===== src/rtl/data_collector_pkg.sv =====
// data_collector_pkg
//   Shared definitions for the data collector slice: default bus geometry,
//   FSM state encoding and a saturating counter helper.
//   Optional statistics are enabled with the macro DATA_COLLECTOR_STATS_EN.
package data_collector_pkg;

  localparam int DEF_DATA_WIDTH               = 4;
  localparam int DEF_SELECTOR_OUTPUTS         = 4;
  localparam int DEF_SELECTOR_OUTPUTS_PER_BUS = 4;
  localparam int DEF_FIFO_DEPTH               = 4;

  typedef enum logic {
    IDLE    = 1'b0,
    COLLECT = 1'b1
  } state_t;

  // 16-bit add of a small increment, clamping at all-ones.
  function automatic logic [15:0] sat_add16(input logic [15:0] a, input logic [1:0] inc);
    logic [16:0] sum;
    sum = {1'b0, a} + {15'd0, inc};
    return sum[16] ? 16'hFFFF : sum[15:0];
  endfunction

endpackage


===== src/rtl/data_collector_if.sv =====
// data_collector_if
//   Groups the scheduler beat stream (data_in/data_valid/data_sof) and the
//   parallel frame output handshake (out_data/out_valid/out_ready).
//   Modports:
//     slave  - the collector: consumes beats, produces frames
//     master - the environment: produces beats, consumes frames
interface data_collector_if #(
  parameter int W       = 16,
  parameter int FRAME_W = 64
);
  logic [W-1:0]       data_in;
  logic               data_valid;
  logic               data_sof;
  logic [FRAME_W-1:0] out_data;
  logic               out_valid;
  logic               out_ready;

  modport slave (
    input  data_in, data_valid, data_sof, out_ready,
    output out_data, out_valid
  );

  modport master (
    output data_in, data_valid, data_sof, out_ready,
    input  out_data, out_valid
  );
endinterface


===== src/rtl/data_collector_frame_fifo.sv =====
// frame_fifo
//   Synchronous FIFO of complete frames, power-of-two DEPTH.
//   Ports: clk, rst (async, active-high), push/push_data, pop, head_data
//   (head entry, 0 when empty), full, empty, count_next (occupancy after
//   this cycle's push/pop). A push into a full FIFO is accepted only when a
//   pop happens in the same cycle; otherwise it is ignored.
module frame_fifo #(
  parameter int WIDTH = 64,
  parameter int DEPTH = 4,
  localparam int AW   = (DEPTH > 1) ? $clog2(DEPTH) : 1,
  localparam int CW   = $clog2(DEPTH + 1)
) (
  input  logic             clk,
  input  logic             rst,
  input  logic             push,
  input  logic [WIDTH-1:0] push_data,
  input  logic             pop,
  output logic [WIDTH-1:0] head_data,
  output logic             full,
  output logic             empty,
  output logic [CW-1:0]    count_next
);
  logic [WIDTH-1:0] mem [DEPTH];
  logic [AW-1:0]    wr_ptr_reg, rd_ptr_reg;
  logic [CW-1:0]    count_reg;
  logic             push_ok, pop_ok;

  assign empty      = (count_reg == '0);
  assign full       = (count_reg == CW'(DEPTH));
  assign pop_ok     = pop && !empty;
  // A pop in the same cycle frees the slot the push needs.
  assign push_ok    = push && (!full || pop_ok);
  assign count_next = count_reg + CW'(push_ok) - CW'(pop_ok);
  // Head is read asynchronously so a frame is visible the cycle after it lands.
  assign head_data  = empty ? '0 : mem[rd_ptr_reg];

  always_ff @(posedge clk) begin
    if (push_ok) mem[wr_ptr_reg] <= push_data;
  end

  always_ff @(posedge clk or posedge rst) begin
    if (rst) begin
      wr_ptr_reg <= '0;
      rd_ptr_reg <= '0;
      count_reg  <= '0;
    end else begin
      if (push_ok) wr_ptr_reg <= wr_ptr_reg + AW'(1);
      if (pop_ok)  rd_ptr_reg <= rd_ptr_reg + AW'(1);
      count_reg <= count_next;
    end
  end
endmodule


===== src/rtl/data_collector.sv =====
// data_collector
//   Reassembles round-robin scheduler beats (slot 0..SELECTOR_OUTPUTS-1) into
//   frames, buffers them in frame_fifo and presents each frame in parallel.
//   Ports: clk, rst (async, active-high), bus (data_collector_if.slave:
//   beat stream in, frame handshake out), wBusy (FIFO nearly full),
//   overflow (sticky frame drop), resync (sticky mid-frame sof).
//   Optional macro DATA_COLLECTOR_STATS_EN adds frame_count/drop_count.
//   Assumes SELECTOR_OUTPUTS >= 2.
module data_collector
  import data_collector_pkg::*;
#(
  parameter int DATA_WIDTH               = DEF_DATA_WIDTH,
  parameter int SELECTOR_OUTPUTS         = DEF_SELECTOR_OUTPUTS,
  parameter int SELECTOR_OUTPUTS_PER_BUS = DEF_SELECTOR_OUTPUTS_PER_BUS,
  parameter int FIFO_DEPTH               = DEF_FIFO_DEPTH
) (
  input  logic            clk,
  input  logic            rst,
  data_collector_if.slave bus,
  output logic            wBusy,
  output logic            overflow,
  output logic            resync
`ifdef DATA_COLLECTOR_STATS_EN
  ,
  output logic [15:0]     frame_count,
  output logic [15:0]     drop_count
`endif
);
  localparam int W       = DATA_WIDTH * SELECTOR_OUTPUTS_PER_BUS;
  localparam int FRAME_W = W * SELECTOR_OUTPUTS;
  localparam int SLOT_W  = (SELECTOR_OUTPUTS > 1) ? $clog2(SELECTOR_OUTPUTS) : 1;
  localparam int CNT_W   = $clog2(FIFO_DEPTH + 1);
  localparam logic [SLOT_W-1:0] LAST_SLOT = SLOT_W'(SELECTOR_OUTPUTS - 1);

  state_t              state_reg, state_next;
  logic [SLOT_W-1:0]   slot_reg, slot_next, store_slot;
  logic                store_en, done_next, resync_hit;
  logic                frame_done_reg, busy_reg, overflow_reg, resync_reg;
  logic [FRAME_W-1:0]  frame_flat;
  logic                fifo_full, fifo_empty, pop, drop_frame;
  logic [CNT_W-1:0]    fifo_count_next;

  always_comb begin
    state_next = state_reg;
    slot_next  = slot_reg;
    store_en   = 1'b0;
    store_slot = slot_reg;
    done_next  = 1'b0;
    resync_hit = 1'b0;
    if (bus.data_valid) begin
      case (state_reg)
        IDLE: begin
          if (bus.data_sof) begin
            store_en   = 1'b1;
            store_slot = '0;
            slot_next  = SLOT_W'(1);
            state_next = COLLECT;
          end
        end
        COLLECT: begin
          store_en = 1'b1;
          if (bus.data_sof) begin
            // Restart: partial frame is abandoned, this beat becomes slot 0.
            resync_hit = 1'b1;
            store_slot = '0;
            slot_next  = SLOT_W'(1);
          end else if (slot_reg == LAST_SLOT) begin
            done_next  = 1'b1;
            slot_next  = '0;
            state_next = IDLE;
          end else begin
            slot_next = slot_reg + SLOT_W'(1);
          end
        end
        default: state_next = IDLE;
      endcase
    end
  end

  genvar gi;
  generate
    for (gi = 0; gi < SELECTOR_OUTPUTS; gi++) begin : g_slot
      logic [W-1:0] stage_reg;
      always_ff @(posedge clk or posedge rst) begin
        if (rst)
          stage_reg <= '0;
        else if (store_en && store_slot == SLOT_W'(gi))
          stage_reg <= bus.data_in;
      end
      assign frame_flat[gi*W +: W] = stage_reg;
    end
  endgenerate

  // frame_done_reg pushes the staged frame one edge after its last beat;
  // a new slot 0 written on that same edge does not disturb the push data.
  frame_fifo #(.WIDTH(FRAME_W), .DEPTH(FIFO_DEPTH)) u_fifo (
    .clk        (clk),
    .rst        (rst),
    .push       (frame_done_reg),
    .push_data  (frame_flat),
    .pop        (pop),
    .head_data  (bus.out_data),
    .full       (fifo_full),
    .empty      (fifo_empty),
    .count_next (fifo_count_next)
  );

  assign bus.out_valid = !fifo_empty;
  assign pop           = bus.out_valid && bus.out_ready;
  assign drop_frame    = frame_done_reg && fifo_full && !pop;

  always_ff @(posedge clk or posedge rst) begin
    if (rst) begin
      state_reg      <= IDLE;
      slot_reg       <= '0;
      frame_done_reg <= 1'b0;
      busy_reg       <= 1'b0;
      overflow_reg   <= 1'b0;
      resync_reg     <= 1'b0;
    end else begin
      state_reg      <= state_next;
      slot_reg       <= slot_next;
      frame_done_reg <= done_next;
      // Built from next-state occupancy so wBusy tracks the FIFO without lag.
      busy_reg       <= (fifo_count_next >= CNT_W'(FIFO_DEPTH - 1));
      if (drop_frame) overflow_reg <= 1'b1;
      if (resync_hit) resync_reg   <= 1'b1;
    end
  end

  assign wBusy    = busy_reg;
  assign overflow = overflow_reg;
  assign resync   = resync_reg;

`ifdef DATA_COLLECTOR_STATS_EN
  logic [15:0] frame_count_reg, drop_count_reg;
  always_ff @(posedge clk or posedge rst) begin
    if (rst) begin
      frame_count_reg <= '0;
      drop_count_reg  <= '0;
    end else begin
      frame_count_reg <= sat_add16(frame_count_reg, {1'b0, pop});
      drop_count_reg  <= sat_add16(drop_count_reg, {1'b0, drop_frame} + {1'b0, resync_hit});
    end
  end
  assign frame_count = frame_count_reg;
  assign drop_count  = drop_count_reg;
`endif
endmodule

===== src/flat_wrapper.sv =====
// flat-port wrapper written by rule: the top's interface ports become plain ports
module data_collector_flat import data_collector_pkg::*;
#(
  parameter int DATA_WIDTH               = DEF_DATA_WIDTH,
  parameter int SELECTOR_OUTPUTS         = DEF_SELECTOR_OUTPUTS,
  parameter int SELECTOR_OUTPUTS_PER_BUS = DEF_SELECTOR_OUTPUTS_PER_BUS,
  parameter int FIFO_DEPTH               = DEF_FIFO_DEPTH
)
  (clk, rst, wBusy, overflow, resync, bus_data_in, bus_data_valid, bus_data_sof, bus_out_ready, bus_out_data, bus_out_valid);
  data_collector_if bus_i ();
  input  logic clk;
  input  logic rst;
  output logic wBusy;
  output logic overflow;
  output logic resync;
  input wire logic [$bits(bus_i.data_in)-1:0] bus_data_in;
  input wire logic [$bits(bus_i.data_valid)-1:0] bus_data_valid;
  input wire logic [$bits(bus_i.data_sof)-1:0] bus_data_sof;
  input wire logic [$bits(bus_i.out_ready)-1:0] bus_out_ready;
  output wire logic [$bits(bus_i.out_data)-1:0] bus_out_data;
  output wire logic [$bits(bus_i.out_valid)-1:0] bus_out_valid;
  assign bus_i.data_in = bus_data_in;
  assign bus_i.data_valid = bus_data_valid;
  assign bus_i.data_sof = bus_data_sof;
  assign bus_i.out_ready = bus_out_ready;
  assign bus_out_data = bus_i.out_data;
  assign bus_out_valid = bus_i.out_valid;
  data_collector #(.DATA_WIDTH(DATA_WIDTH), .SELECTOR_OUTPUTS(SELECTOR_OUTPUTS), .SELECTOR_OUTPUTS_PER_BUS(SELECTOR_OUTPUTS_PER_BUS), .FIFO_DEPTH(FIFO_DEPTH)) u_core (.clk(clk), .rst(rst), .bus(bus_i), .wBusy(wBusy), .overflow(overflow), .resync(resync));
endmodule

===== config.mk =====
export PLATFORM = asap7
export DESIGN_NAME = data_collector_flat
export DESIGN_NICKNAME = d
export VERILOG_FILES = /design/src/rtl/data_collector_pkg.sv /design/src/rtl/data_collector_if.sv /design/src/rtl/data_collector_frame_fifo.sv /design/src/rtl/data_collector.sv /design/src/flat_wrapper.sv
export SDC_FILE = /design/constraint.sdc
export NUM_CORES = 1
export LEC_CHECK = 0
export BUFFER_PORTS_ARGS = -buffer_cell BUFx2_ASAP7_75t_R
export CORE_ASPECT_RATIO = 0.5
export CORE_UTILIZATION = 56
export CORNER = BC
export DETAILED_ROUTE_END_ITERATION = 7
export GPL_TIMING_DRIVEN = 0
export PLACE_DENSITY = 0.75
export SYNTH_ARGS = -nofsm -noshare
export SYNTH_HDL_FRONTEND = slang
export SYNTH_SLANG_ARGS = --single-unit

===== constraint.sdc =====
# times in ps, capacitances in fF
create_clock -name clk -period 350 [get_ports clk]
set_clock_uncertainty 20 [all_clocks]
set_input_delay 52.5 -clock clk [delete_from_list [all_inputs] [get_ports clk]]
set_output_delay 52.5 -clock clk [all_outputs]
set_load 1 [all_outputs]

==> results.txt, run 1 <==
Final min period = 340 ps
Max IR drop VDD = 6530 µV
Post-synthesis cell type count = 29
Filler cells = 2093
Diodes inserted = 0
Root Driver = BUFx8
TritonCTS clock tree = done
H-tree depth = 1
Post-synth top cells = DFFHQNx1, NAND2x1, OA21x2
Final nets = 1888
Crit path max fanout = 10
Vias/cell = 7.86
Core Box Area = 397 µm²
Post-synth top area cell = DFFHQNx1
FP Rows = 52
Post-route clock period utilization = 97.1%
Hold crit path type = input port to register
Worst-Margin Slew = 85.8 ps
Avg Inst Size Synth = 0.136 µm²
Clock power frac = 13.7%
Area Overhead vs Synth = 9.99%
Mapped cell area = 225 µm²
Status = completed
Vias in the first global route = 13.9k
Most numerous cell in the Yosys netlist = DFFHQNx1
Sequential share of power = 43.2%
Maxcap violations = 0
Max reg flops = 256
Sequential fraction of the synthesis area = 46.3%
Area occupied by multi-input gates = 102 µm²
Total wire length = 5080 µm
Die height = 16.2 µm
Die area = 491 µm²
Worst-path clk slew = 17 ps
Hpwl dp = 3660 µm
Sw power = 2.42 mW
P_leak = 152 nW
# port buffers = 87
Setup_tns = 0 ps
Pre-Repair DR Iteration Count = 6
Starting Density = 56.7%
Post-synth top flop = DFFHQNx1
Logic pwr share = 43.1%
Antenna-violating nets left = 0
Top cell type's share of synthesized area = 33.2%
Switching Share = 34.4%
Setup Buffers After CTS = 0
Crit end category = primary output
# setup viols final = 0
Global route overflow = 0
Final worst slack = 10.2 ps
Rel. slew slack = 73.2%
Pwr per Cell Area = 28400 nW/µm²
RePlAce Congestion = 0.581
Wirelength per Cell = 2.53 µm
Mapped Cells = 1653
Final hold vios = 0
Fmax = 2.94 GHz
CTS buffer count = 16
Pins Over Slew Limit = 0
Die width = 30.4 µm
Unrepaired setup endpoints after global routing = no
CTS Buffer Depth = 3
Crit path launch type = register
1st-iter DRT viols = 410
Yosys Warn Count = 1
Ys async rst share = 23.4%
Skew-Pair Late Insertion Delay = 66 ps
Internal power = 4.62 mW
CP Data Arrival Time = 267 ps
Power, Total = 7.04 mW
Clock sink total = 334
Io pins = 89
DR DRC count = 0
FF+latch count, synth = 334
Share of post-route cells with drive strength above 1 = 34.7%
Global-route wire length before repair = 7690 µm
Register area = 104 µm²
DR vias = 15.8k
Worst EP required = 278 ps
CP Class = register to primary output
Global Route Usage Sum = 12.3%
Pre-CTS setup slack = 59.8 ps
Largest cells by area after synthesis = DFFHQNx1, DFFASRHQNx1, OA21x2
Largest net degree at the start of global routing = 38
## power groups by stage
| stage | combinational [mW] | sequential (mW) | clock (mW) |
|---|---|---|---|
| after floorplan | 2.42 | 3.03 | 0 |
| after global placement | 3.00 | 3.10 | 0 |
| after detailed placement | 3.02 | 3.10 | 0 |
| after CTS | 3.04 | 3.05 | 0.964 |
| after global routing | 3.17 | 3.08 | 0.997 |
| final | 3.04 | 3.05 | 0.962 |
## path summary, 6_finish.rpt
check / slack, ps / from / endpoint / depth (start not counted)
max: 10 / u_core.u_fifo.rd_ptr_reg[1] / bus_out_data[21] / 7
min: 2 / bus_data_in[0] / u_core.g_slot[3].stage_reg[0] / 3
max reg2reg: 79 / u_core.u_fifo.count_reg[1] / u_core.wBusy / 9
min reg2reg: 16 / u_core.u_fifo.mem[2][56] / u_core.u_fifo.mem[2][56] / 1
max in group asynchronous: 203 / rst / u_core.g_slot[3].stage_reg[12] / 7
min in group asynchronous: 12 / rst / u_core.g_slot[1].stage_reg[11] / 5
## per-stage QoR
stage	utilization, %	cells	hold WS (ps)	area (µm²)
global placement	60.1	1948	15.8	239
detailed placement	60.2	1950	16.2	239
global route	62.3	2007	0.340	248
floorplan	-	1730	15.2	228
CTS	62.3	2006	0.0479	248
finish	62.3	2007	2.26	248
## logic make-up (layout without fill, tap and decap cells)
kind of cell    after synthesis  in the layout  share of synthesized area (%)
compound gates              562            562                           27.3
other cells                   1             78                         0.0194
simple gates                441            441                           17.3
xor+xnor                      6              6                          0.427
fa+ha+maj                     1              1                         0.0907
flops                       334            334                           46.3
buf+inv                     308            454                           8.56
## critical path: stages, from the launching register on
cell and delay, ps:
DFFASRHQNx1 41, BUFx2 19, BUFx2 30, BUFx2 38, NAND2x1 9, OA211x2 27
OA21x2 17, BUFx2 13
## cell usage in the layout (no fill, tap or decap), types with 7 or more instances in the layout
cell | netlist | routed
DFFHQNx1 | 256 | 256
BUFx2 | 136 | 255
NAND2x1 | 242 | 242
OA21x2 | 211 | 211
AOI21x1 | 178 | 178
AND3x1 | 178 | 178
INVx1 | 160 | 159
OA211x2 | 131 | 131
DFFASRHQNx1 | 78 | 78
TIEHIx1 | 1 | 78
AO21x1 | 38 | 38
BUFx16f | 0 | 16
NOR2x1 | 7 | 7
BUFx12f | 7 | 7
## cell type report
cell class / count / area share, %
flip-flops and latches: 334 / 42.1
multi-input cells: 1010 / 41.0
plain buffers: 146 / 4.90
repair buffers: 119 / 3.70
inverters: 161 / 2.86
clock buffers: 24 / 2.35
well taps: 131 / 1.54
tie cells: 78 / 1.38
clock inverters: 4 / 0.141
## per-layer routing
layer / routed length [µm] / GRT usage (%) / vias up
M1: - / - / 5896
M2: 1970 / 31.8 / 8715
M3: 2380 / 24.3 / 1041
M4: 624 / 2.31 / 118
M5: 103 / 1.46 / 0
M6: 0 / 0 / 0
M7: 0 / 0 / -
## what timing repair did
item,CTS,global route
endpoints found under the hold margin,86,1
gates resized for setup,0,1
pin swaps,0,0
hold buffers,29,1
endpoints found under the setup margin,29,4
Note: power is estimated with default switching activity, not from simulation.
==> run 2, diff against run 1 <==
--- a/config.mk
+++ b/config.mk
@@ -5,6 +5,7 @@
 export SDC_FILE = /design/constraint.sdc
 export NUM_CORES = 1
 export LEC_CHECK = 0
+export ABC_AREA = 1
 export BUFFER_PORTS_ARGS = -buffer_cell BUFx2_ASAP7_75t_R
 export CORE_ASPECT_RATIO = 0.5
 export CORE_UTILIZATION = 56
==> run 2 against run 1 <==
Compared with the run above:
- highest routed layer is now M6
- largest power group unchanged
- synthesized cell count is 6.7% lower
- critical endpoint is now bus_out_data[42]
- routed wire length is 11% higher
- via count is 6.4% higher
- design area is 0.24% higher
- synthesized area is 0.31% lower
==> results.txt, run 2 <==
Antenna-violating nets left = 0 (unchanged)
CP Class = register to primary output
Starting Density = 56.6% (-0.068 points)
Placed cell area = 239 µm² (-0.26%)
Root Driver = BUFx8
Post-synthesis cell type count = 25 (-14%)
Core Box Area = 397 µm² (-0.19%)
Leading cell types in the layout, fill and taps excluded = AOI21x1, AO21x1, AND4x1, DFFHQNx1, BUFx2
Clock power frac = 13.4% (-0.3 points)
Largest cells by area after synthesis = DFFHQNx1, AOI21x1, DFFASRHQNx1
Mapped cell area = 224 µm² (-0.31%)
Switching Share = 38.7% (+4.2 points)
Pre-Repair DR Iteration Count = 4 (-2)
Final hold slack = 1.93 ps (-0.330 ps)
Pins Over Slew Limit = 0 (unchanged)
Hold crit path type = input port to register
Final min period = 340 ps (+0.440 ps)
Largest net degree at the start of global routing = 44 (+16%)
Critical Path Start = u_core.u_fifo.count_reg[1]
Clock sink total = 334 (unchanged)
Rel. slew slack = 71.9% (-1.3 points)
Setup_tns = 0 ps (unchanged)
Wirelength per Cell = 2.94 µm (+16%)
DR vias = 16.8k (+6.4%)
Mapped Cells = 1542 (-6.7%)
Vias/cell = 8.78 (+12%)
M4 routed WL = 866 µm (+39%)
# port buffers = 88 (+1.1%)
Top Family by Delay on Critical Path = buffers and inverters
Setup Buffers After CTS = 0 (unchanged)
Post-route clock period utilization = 97.2% (+0.13 points)
Status = completed
Sequential share of power = 43.5% (+0.3 points)
Global Route Usage Sum = 13.5% (+1.3 points)
Skew-Pair Late Insertion Delay = 67 ps (about the same)
Post-Layout Cell Count = 1911 (-4.8%)
# setup viols final = 0 (unchanged)
Area occupied by multi-input gates = 103 µm² (+1.8%)
Fmax = 2.94 GHz (-0.13%)
Avg Inst Size Synth = 0.146 µm² (+6.9%)
Final hold vios = 0 (unchanged)
Pwr per Cell Area = 29500 nW/µm² (+3.8%)
H-tree depth = 1 (unchanged)
Crit path max fanout = 10 (unchanged)
Global-route wire length before repair = 8460 µm (+10%)
Top cell type's share of synthesized area = 33.3% (+0.10 points)
Unrepaired setup endpoints after global routing = no
Worst EP required = 278 ps (about the same)
Max reg flops = 256 (unchanged)
Diodes inserted = 0 (unchanged)
Yosys Warn Count = 1 (unchanged)
Register area = 104 µm² (unchanged)
Maxcap violations = 0 (unchanged)
Filler cells = 2032 (-2.9%)
Total wire length = 5620 µm (+11%)
Worst stage delay on the critical path = 49 ps (+8 ps)
Area Overhead vs Synth = 10.6%
Most numerous cell in the Yosys netlist = AOI21x1
Share of post-route cells with drive strength above 1 = 19.7% (-15 points)
Die area = 490 µm² (-0.28%)
Worst r2r path cells = 9 (unchanged)
Vias in the first global route = 15.0k (+7.7%)
Design Area, Final = 248 µm² (+0.24%)
Global route overflow = 0 (unchanged)
Placed Cells = 1840 (-5.6%)
Post-synth top flop = DFFHQNx1
Hold path start = bus_data_in[10]
Sw power = 2.83 mW (+17%)
Termination of the worst setup path = bus_out_data[42]
Ys async rst share = 23.4% (unchanged)
Final nets = 1792 (-5.1%)
Sequential fraction of the synthesis area = 46.4% (+0.14 points)
Worst-Margin Slew = 89.9 ps (+4.08 ps)
M2 wire length = 1990 µm (+0.97%)
FP Rows = 52 (unchanged)
FF+latch count, synth = 334 (unchanged)
Most common cell after layout, fill and taps aside = AOI21x1
RePlAce Congestion = 0.608 (+4.6%)
WP depth = 6 (-1)
DR DRC count = 0 (unchanged)
TritonCTS clock tree = done
Routed wl M3 = 2660 µm (+12%)
CP Data Arrival Time = 268 ps (about the same)
Crit path launch type = register
Io pins = 89 (unchanged)
1st-iter DRT viols = 413 (+0.73%)
Slowest cell on the critical path = DFFASRHQNx1
CTS buffer count = 16 (unchanged)
Die height = 16.2 µm (-0.14%)
R2R setup slack = 73 ps (-6 ps)
Internal power = 4.50 mW (-2.6%)
Logic pwr share = 43.1% (about the same)
Die width = 30.3 µm (-0.14%)
Max IR drop VDD = 7090 µV (+8.6%)
P_leak = 145 nW (-4.9%)
Post-synth top cells = AOI21x1, AO21x1, AND4x1
Worst r2r src = u_core.u_fifo.count_reg[1]
R2R Path End = u_core.wBusy
Post-synth top area cell = DFFHQNx1
Worst-path clk slew = 20 ps (+3 ps)
CP bufs+invs = 4 (unchanged)
CTS Buffer Depth = 3 (unchanged)
Crit end category = primary output
Hpwl dp = 4220 µm (+15%)
Worst-path cell chain = BUFx4f -> NAND3x1 -> INVx2 -> BUFx3 -> AOI21x1 -> BUFx2
[run 2: cell types whose count changed after synthesis, moves of 35 or more]
| cell | previous run | this run |
|---|---|---|
| NAND2x1 | 242 | 41 |
| BUFx3 | 2 | 37 |
| OA211x2 | 131 | 1 |
| OAI21x1 | 1 | 38 |
| AND4x1 | 1 | 258 |
| AO21x1 | 38 | 292 |
| INVx1 | 160 | 23 |
| AOI21x1 | 178 | 324 |
| AND3x1 | 178 | 2 |
| OA21x2 | 211 | 0 |
[run 2: metal layers]
metal	part of all wire (%)	GRT usage, %	vias up
M7	0	0	-
M6	0.018	0	0
M2	35	33.0	9227
M3	47	27.0	1398
M4	15	4.45	157
M1	-	-	5991
M5	2.0	1.59	6
[run 2: worst register-to-register path: cells and delay by family, from the launching register on]
kind,cells,stage delay (ps)
adder cells (fa/ha/maj),1,22
AND/OR/NAND/NOR,4,56
AO/OA/AOI/OAI,1,33
buffers and inverters,2,54
flip-flops,1,49
XOR/XNOR,1,31
[run 2: area by class of cell]
| cell class | instances | area share, % |
|---|---|---|
| Buffer | 174 | 6.35 |
| Tap cell | 131 | 1.54 |
| Timing Repair Buffer | 133 | 4.11 |
| Clock inverter | 1 | 0.0352 |
| Sequential cell | 334 | 42.0 |
| Clock buffer | 27 | 2.51 |
| Tie cell | 78 | 1.37 |
| Multi-Input combinational cell | 1009 | 41.7 |
| Inverter | 24 | 0.435 |
[run 2: how the worst min path moves through the flow]
stage | end | slack (ps) | depth (start not counted)
floorplan | u_core.u_fifo.mem[0][0] | 14 | 1
global placement | u_core.u_fifo.mem[2][63] | 15 | 1
detailed placement | u_core.u_fifo.mem[2][17] | 15 | 1
CTS | u_core.g_slot[3].stage_reg[1] | 0.5 | 3
global route | u_core.g_slot[1].stage_reg[10] | 2 | 3
finish | u_core.g_slot[1].stage_reg[10] | 2 | 3
[run 2: power groups by stage]
stage	clock network, mW	logic (mW)	registers [mW]
3_5_place_dp	0	3.12	3.24
4_1_cts	0.975	3.14	3.18
3_3_place_gp	0	3.08	3.23
5_1_grt	1.01	3.28	3.22
2_1_floorplan	0	2.44	3.14
6_report	0.980	3.16	3.19
[run 2: cell families (layout without fill, tap and decap cells)]
family | Yosys count | in the layout | share of synthesized area, %
adders and majority gates | 1 | 1 | 0.0910
xor gates and xnor gates | 7 | 7 | 0.500
buffers and inverters | 198 | 359 | 7.46
other | 1 | 78 | 0.0195
DFF | 334 | 334 | 46.4
and+or+nand+nor | 346 | 346 | 15.2
AOI/OAI and AO/OA | 655 | 655 | 30.2
[run 2: timing repair]
action,CTS,global route
hold buffers,28,15
setup endpoints to repair,0,34
resized for setup,0,5
endpoints found under the hold margin,106,23
[run 2: per-stage QoR]
stage	power [mW]	utilization (%)	setup slack, ps
after floorplan	5.59	-	102
after global placement	6.30	60.0	74.6
after detailed placement	6.36	60.2	76.5
after CTS	7.30	62.3	3.25
after global routing	7.52	62.6	2.52
final	7.33	62.6	9.79
==> run 3, diff against run 2 <==
--- a/config.mk
+++ b/config.mk
@@ -8,11 +8,12 @@
 export ABC_AREA = 1
 export BUFFER_PORTS_ARGS = -buffer_cell BUFx2_ASAP7_75t_R
 export CORE_ASPECT_RATIO = 0.5
+export CORE_MARGIN = 1.5
 export CORE_UTILIZATION = 56
 export CORNER = BC
 export DETAILED_ROUTE_END_ITERATION = 7
 export GPL_TIMING_DRIVEN = 0
-export PLACE_DENSITY = 0.75
+export PLACE_DENSITY = 0.8
 export SYNTH_ARGS = -nofsm -noshare
 export SYNTH_HDL_FRONTEND = slang
 export SYNTH_SLANG_ARGS = --single-unit
==> run 3 against run 2 <==
Compared with the run above:
- via count shrank 0.93%
- total power is essentially flat
- flip-flop and latch count is the same
- design area shrank 0.36%
- non-clock buffer count shrank 9
- critical endpoint is now bus_out_data[41]
- highest routed layer is now M7
==> results.txt, run 3 (synthesized netlist as in run 2, its figures left out) <==
Worst EP required = 278 ps (about the same)
Pwr per Cell Area = 29700 nW/µm² (+0.46%)
Io pins = 89 (unchanged)
Crit path launch type = register
Area Overhead vs Synth = 10.2%
Status = completed
Max reg flops = 256 (unchanged)
Clock sink total = 334 (unchanged)
Hpwl dp = 4210 µm (-0.41%)
Most common cell after layout, fill and taps aside = AOI21x1
Worst-Margin Slew = 139 ps (+49.1 ps)
Die width = 31.3 µm (+3.3%)
Logic pwr share = 43.0% (about the same)
Setup_tns = 0 ps (unchanged)
Sw power = 2.85 mW (+0.49%)
Max IR drop VDD = 7810 µV (+10%)
DR vias = 16.6k (-0.93%)
# setup viols final = 0 (unchanged)
Final hold vios = 0 (unchanged)
Switching Share = 38.8% (+0.15 points)
Post-route clock period utilization = 96.4% (-0.84 points)
R2R setup slack = 72 ps (about the same)
Clock power frac = 13.4% (about the same)
TritonCTS clock tree = done
Wirelength per Cell = 2.90 µm (-1.3%)
Vias/cell = 8.75 (-0.30%)
H-tree depth = 1 (unchanged)
Diodes inserted = 0 (unchanged)
Vias in the first global route = 14.8k (-0.96%)
Slowest cell on the critical path = DFFASRHQNx1
Worst-path cell chain = BUFx4f -> NAND3x1 -> INVx3 -> BUFx3 -> AOI21x1 -> BUFx2
Internal power = 4.49 mW (-0.16%)
Rel. slew slack = 56.6% (-15 points)
Hold crit path type = input port to register
# port buffers = 88 (unchanged)
Pins Over Slew Limit = 0 (unchanged)
Hold path start = bus_data_in[13]
1st-iter DRT viols = 454 (+9.9%)
Maxcap violations = 0 (unchanged)
Unrepaired setup endpoints after global routing = no
RePlAce Congestion = 0.600 (-1.3%)
Final min period = 337 ps (-2.96 ps)
Sequential share of power = 43.6% (about the same)
Crit end category = primary output
DR DRC count = 0 (unchanged)
Power, Total = 7.34 mW (about the same)
Root Driver = BUFx8
Largest net degree at the start of global routing = 41 (-6.8%)
Worst r2r src = u_core.u_fifo.count_reg[1]
Starting Density = 57.6% (+1.0 points)
Global-route wire length before repair = 8330 µm (-1.5%)
Global route overflow = 0 (unchanged)
Pre-Repair DR Iteration Count = 4 (unchanged)
Worst-path clk slew = 19 ps (about the same)
FP Rows = 51 (-1.9%)
Antenna-violating nets left = 0 (unchanged)
CTS Buffer Depth = 3 (unchanged)
Skew-Pair Late Insertion Delay = 68 ps (about the same)
Total wire length = 5520 µm (-1.9%)
P_leak = 144 nW (-0.39%)
Final nets = 1783 (-0.50%)
CP Data Arrival Time = 265 ps (-3 ps)
Global Route Usage Sum = 12.1% (-1.5 points)
Die area = 537 µm² (+9.7%)
Leading cell types in the layout, fill and taps excluded = AOI21x1, AO21x1, AND4x1, DFFHQNx1, BUFx2
CTS buffer count = 16 (unchanged)
Die height = 17.2 µm (+6.2%)
Critical Path Start = u_core.u_fifo.count_reg[1]
Core Box Area = 390 µm² (-1.7%)
Fmax = 2.97 GHz (+0.88%)
CP Class = register to primary output
Worst stage delay on the critical path = 50 ps (about the same)
Crit path max fanout = 10 (unchanged)
Share of post-route cells with drive strength above 1 = 19.3% (-0.41 points)
==> run 3: cell types whose count changed in the layout (fill, tap and decap cells not counted), sizes merged <==
cell / previous run / this run
INV: 25 / 29
BUF: 334 / 321
==> run 3: what timing repair did <==
action | CTS | global route
hold buffers | 30 | 5
resized for setup | 0 | 6
endpoints found under the setup margin | 0 | 60
setup buffers | 0 | 0
endpoints found under the hold margin | 106 | 5
==> run 3: routing by layer <==
layer	track usage, %	vias to the layer above	wire (µm)	part of all wire, %
M7	0	-	1	0.018
M2	29.4	8980	1870	34
M4	4.02	154	894	16
M3	23.8	1506	2620	47
M6	0	2	6	0.11
M1	-	5973	-	-
M5	1.69	8	130	2.4
==> run 3: worst max-delay path, delay by kind of cell (launching register included) <==
kind / cells / cell delay, ps
simple gates: 1 / 25
buf+inv: 4 / 96
flops: 1 / 50
compound gates: 1 / 13
==> run 3: final cells by class <==
cell class / instances / area, µm²
plain buffers: 174 / 15.8
clock buffers: 23 / 5.98
clock inverters: 5 / 0.408
fillers: 1888 / 142
inverters: 24 / 1.09
multi-input cells: 1009 / 103
flip-flops and latches: 334 / 104
well taps: 128 / 3.73
tie cells: 78 / 3.41
repair buffers: 124 / 9.29
==> run 3: path summary, 6_finish.rpt <==
path	end	depth (start not counted)
setup / recovery	bus_out_data[41]	6
hold / removal	u_core.g_slot[1].stage_reg[13]	3
setup reg to reg	u_core.wBusy	9
hold reg to reg	u_core.u_fifo.mem[0][27]	1
max in group asynchronous	u_core.resync	4
min in group asynchronous	u_core.g_slot[0].stage_reg[10]	3
==> run 3: power by group through the flow <==
| stage | clock network (mW) | logic (mW) | registers [mW] |
|---|---|---|---|
| 2_1_floorplan | 0 | 2.44 | 3.14 |
| 3_3_place_gp | 0 | 3.07 | 3.23 |
| 3_5_place_dp | 0 | 3.12 | 3.24 |
| 4_1_cts | 0.980 | 3.14 | 3.19 |
| 5_1_grt | 1.02 | 3.28 | 3.23 |
| 6_report | 0.985 | 3.16 | 3.20 |
==> run 3: stage by stage <==
| stage | instance area [µm²] | hold slack, ps | setup slack (ps) | utilization, % | instances |
|---|---|---|---|---|---|
| 2_1_floorplan | 228 | 14.4 | 102 | - | 1619 |
| 5_1_grt | 247 | 0.213 | 0.199 | 63.5 | 1899 |
| 4_1_cts | 247 | 0.0435 | 0.738 | 63.4 | 1894 |
| 3_5_place_dp | 238 | 15.4 | 74.3 | 61.2 | 1836 |
| 6_report | 247 | 0.936 | 12.7 | 63.5 | 1899 |
| 3_3_place_gp | 238 | 15.0 | 78.0 | 61.1 | 1835 |
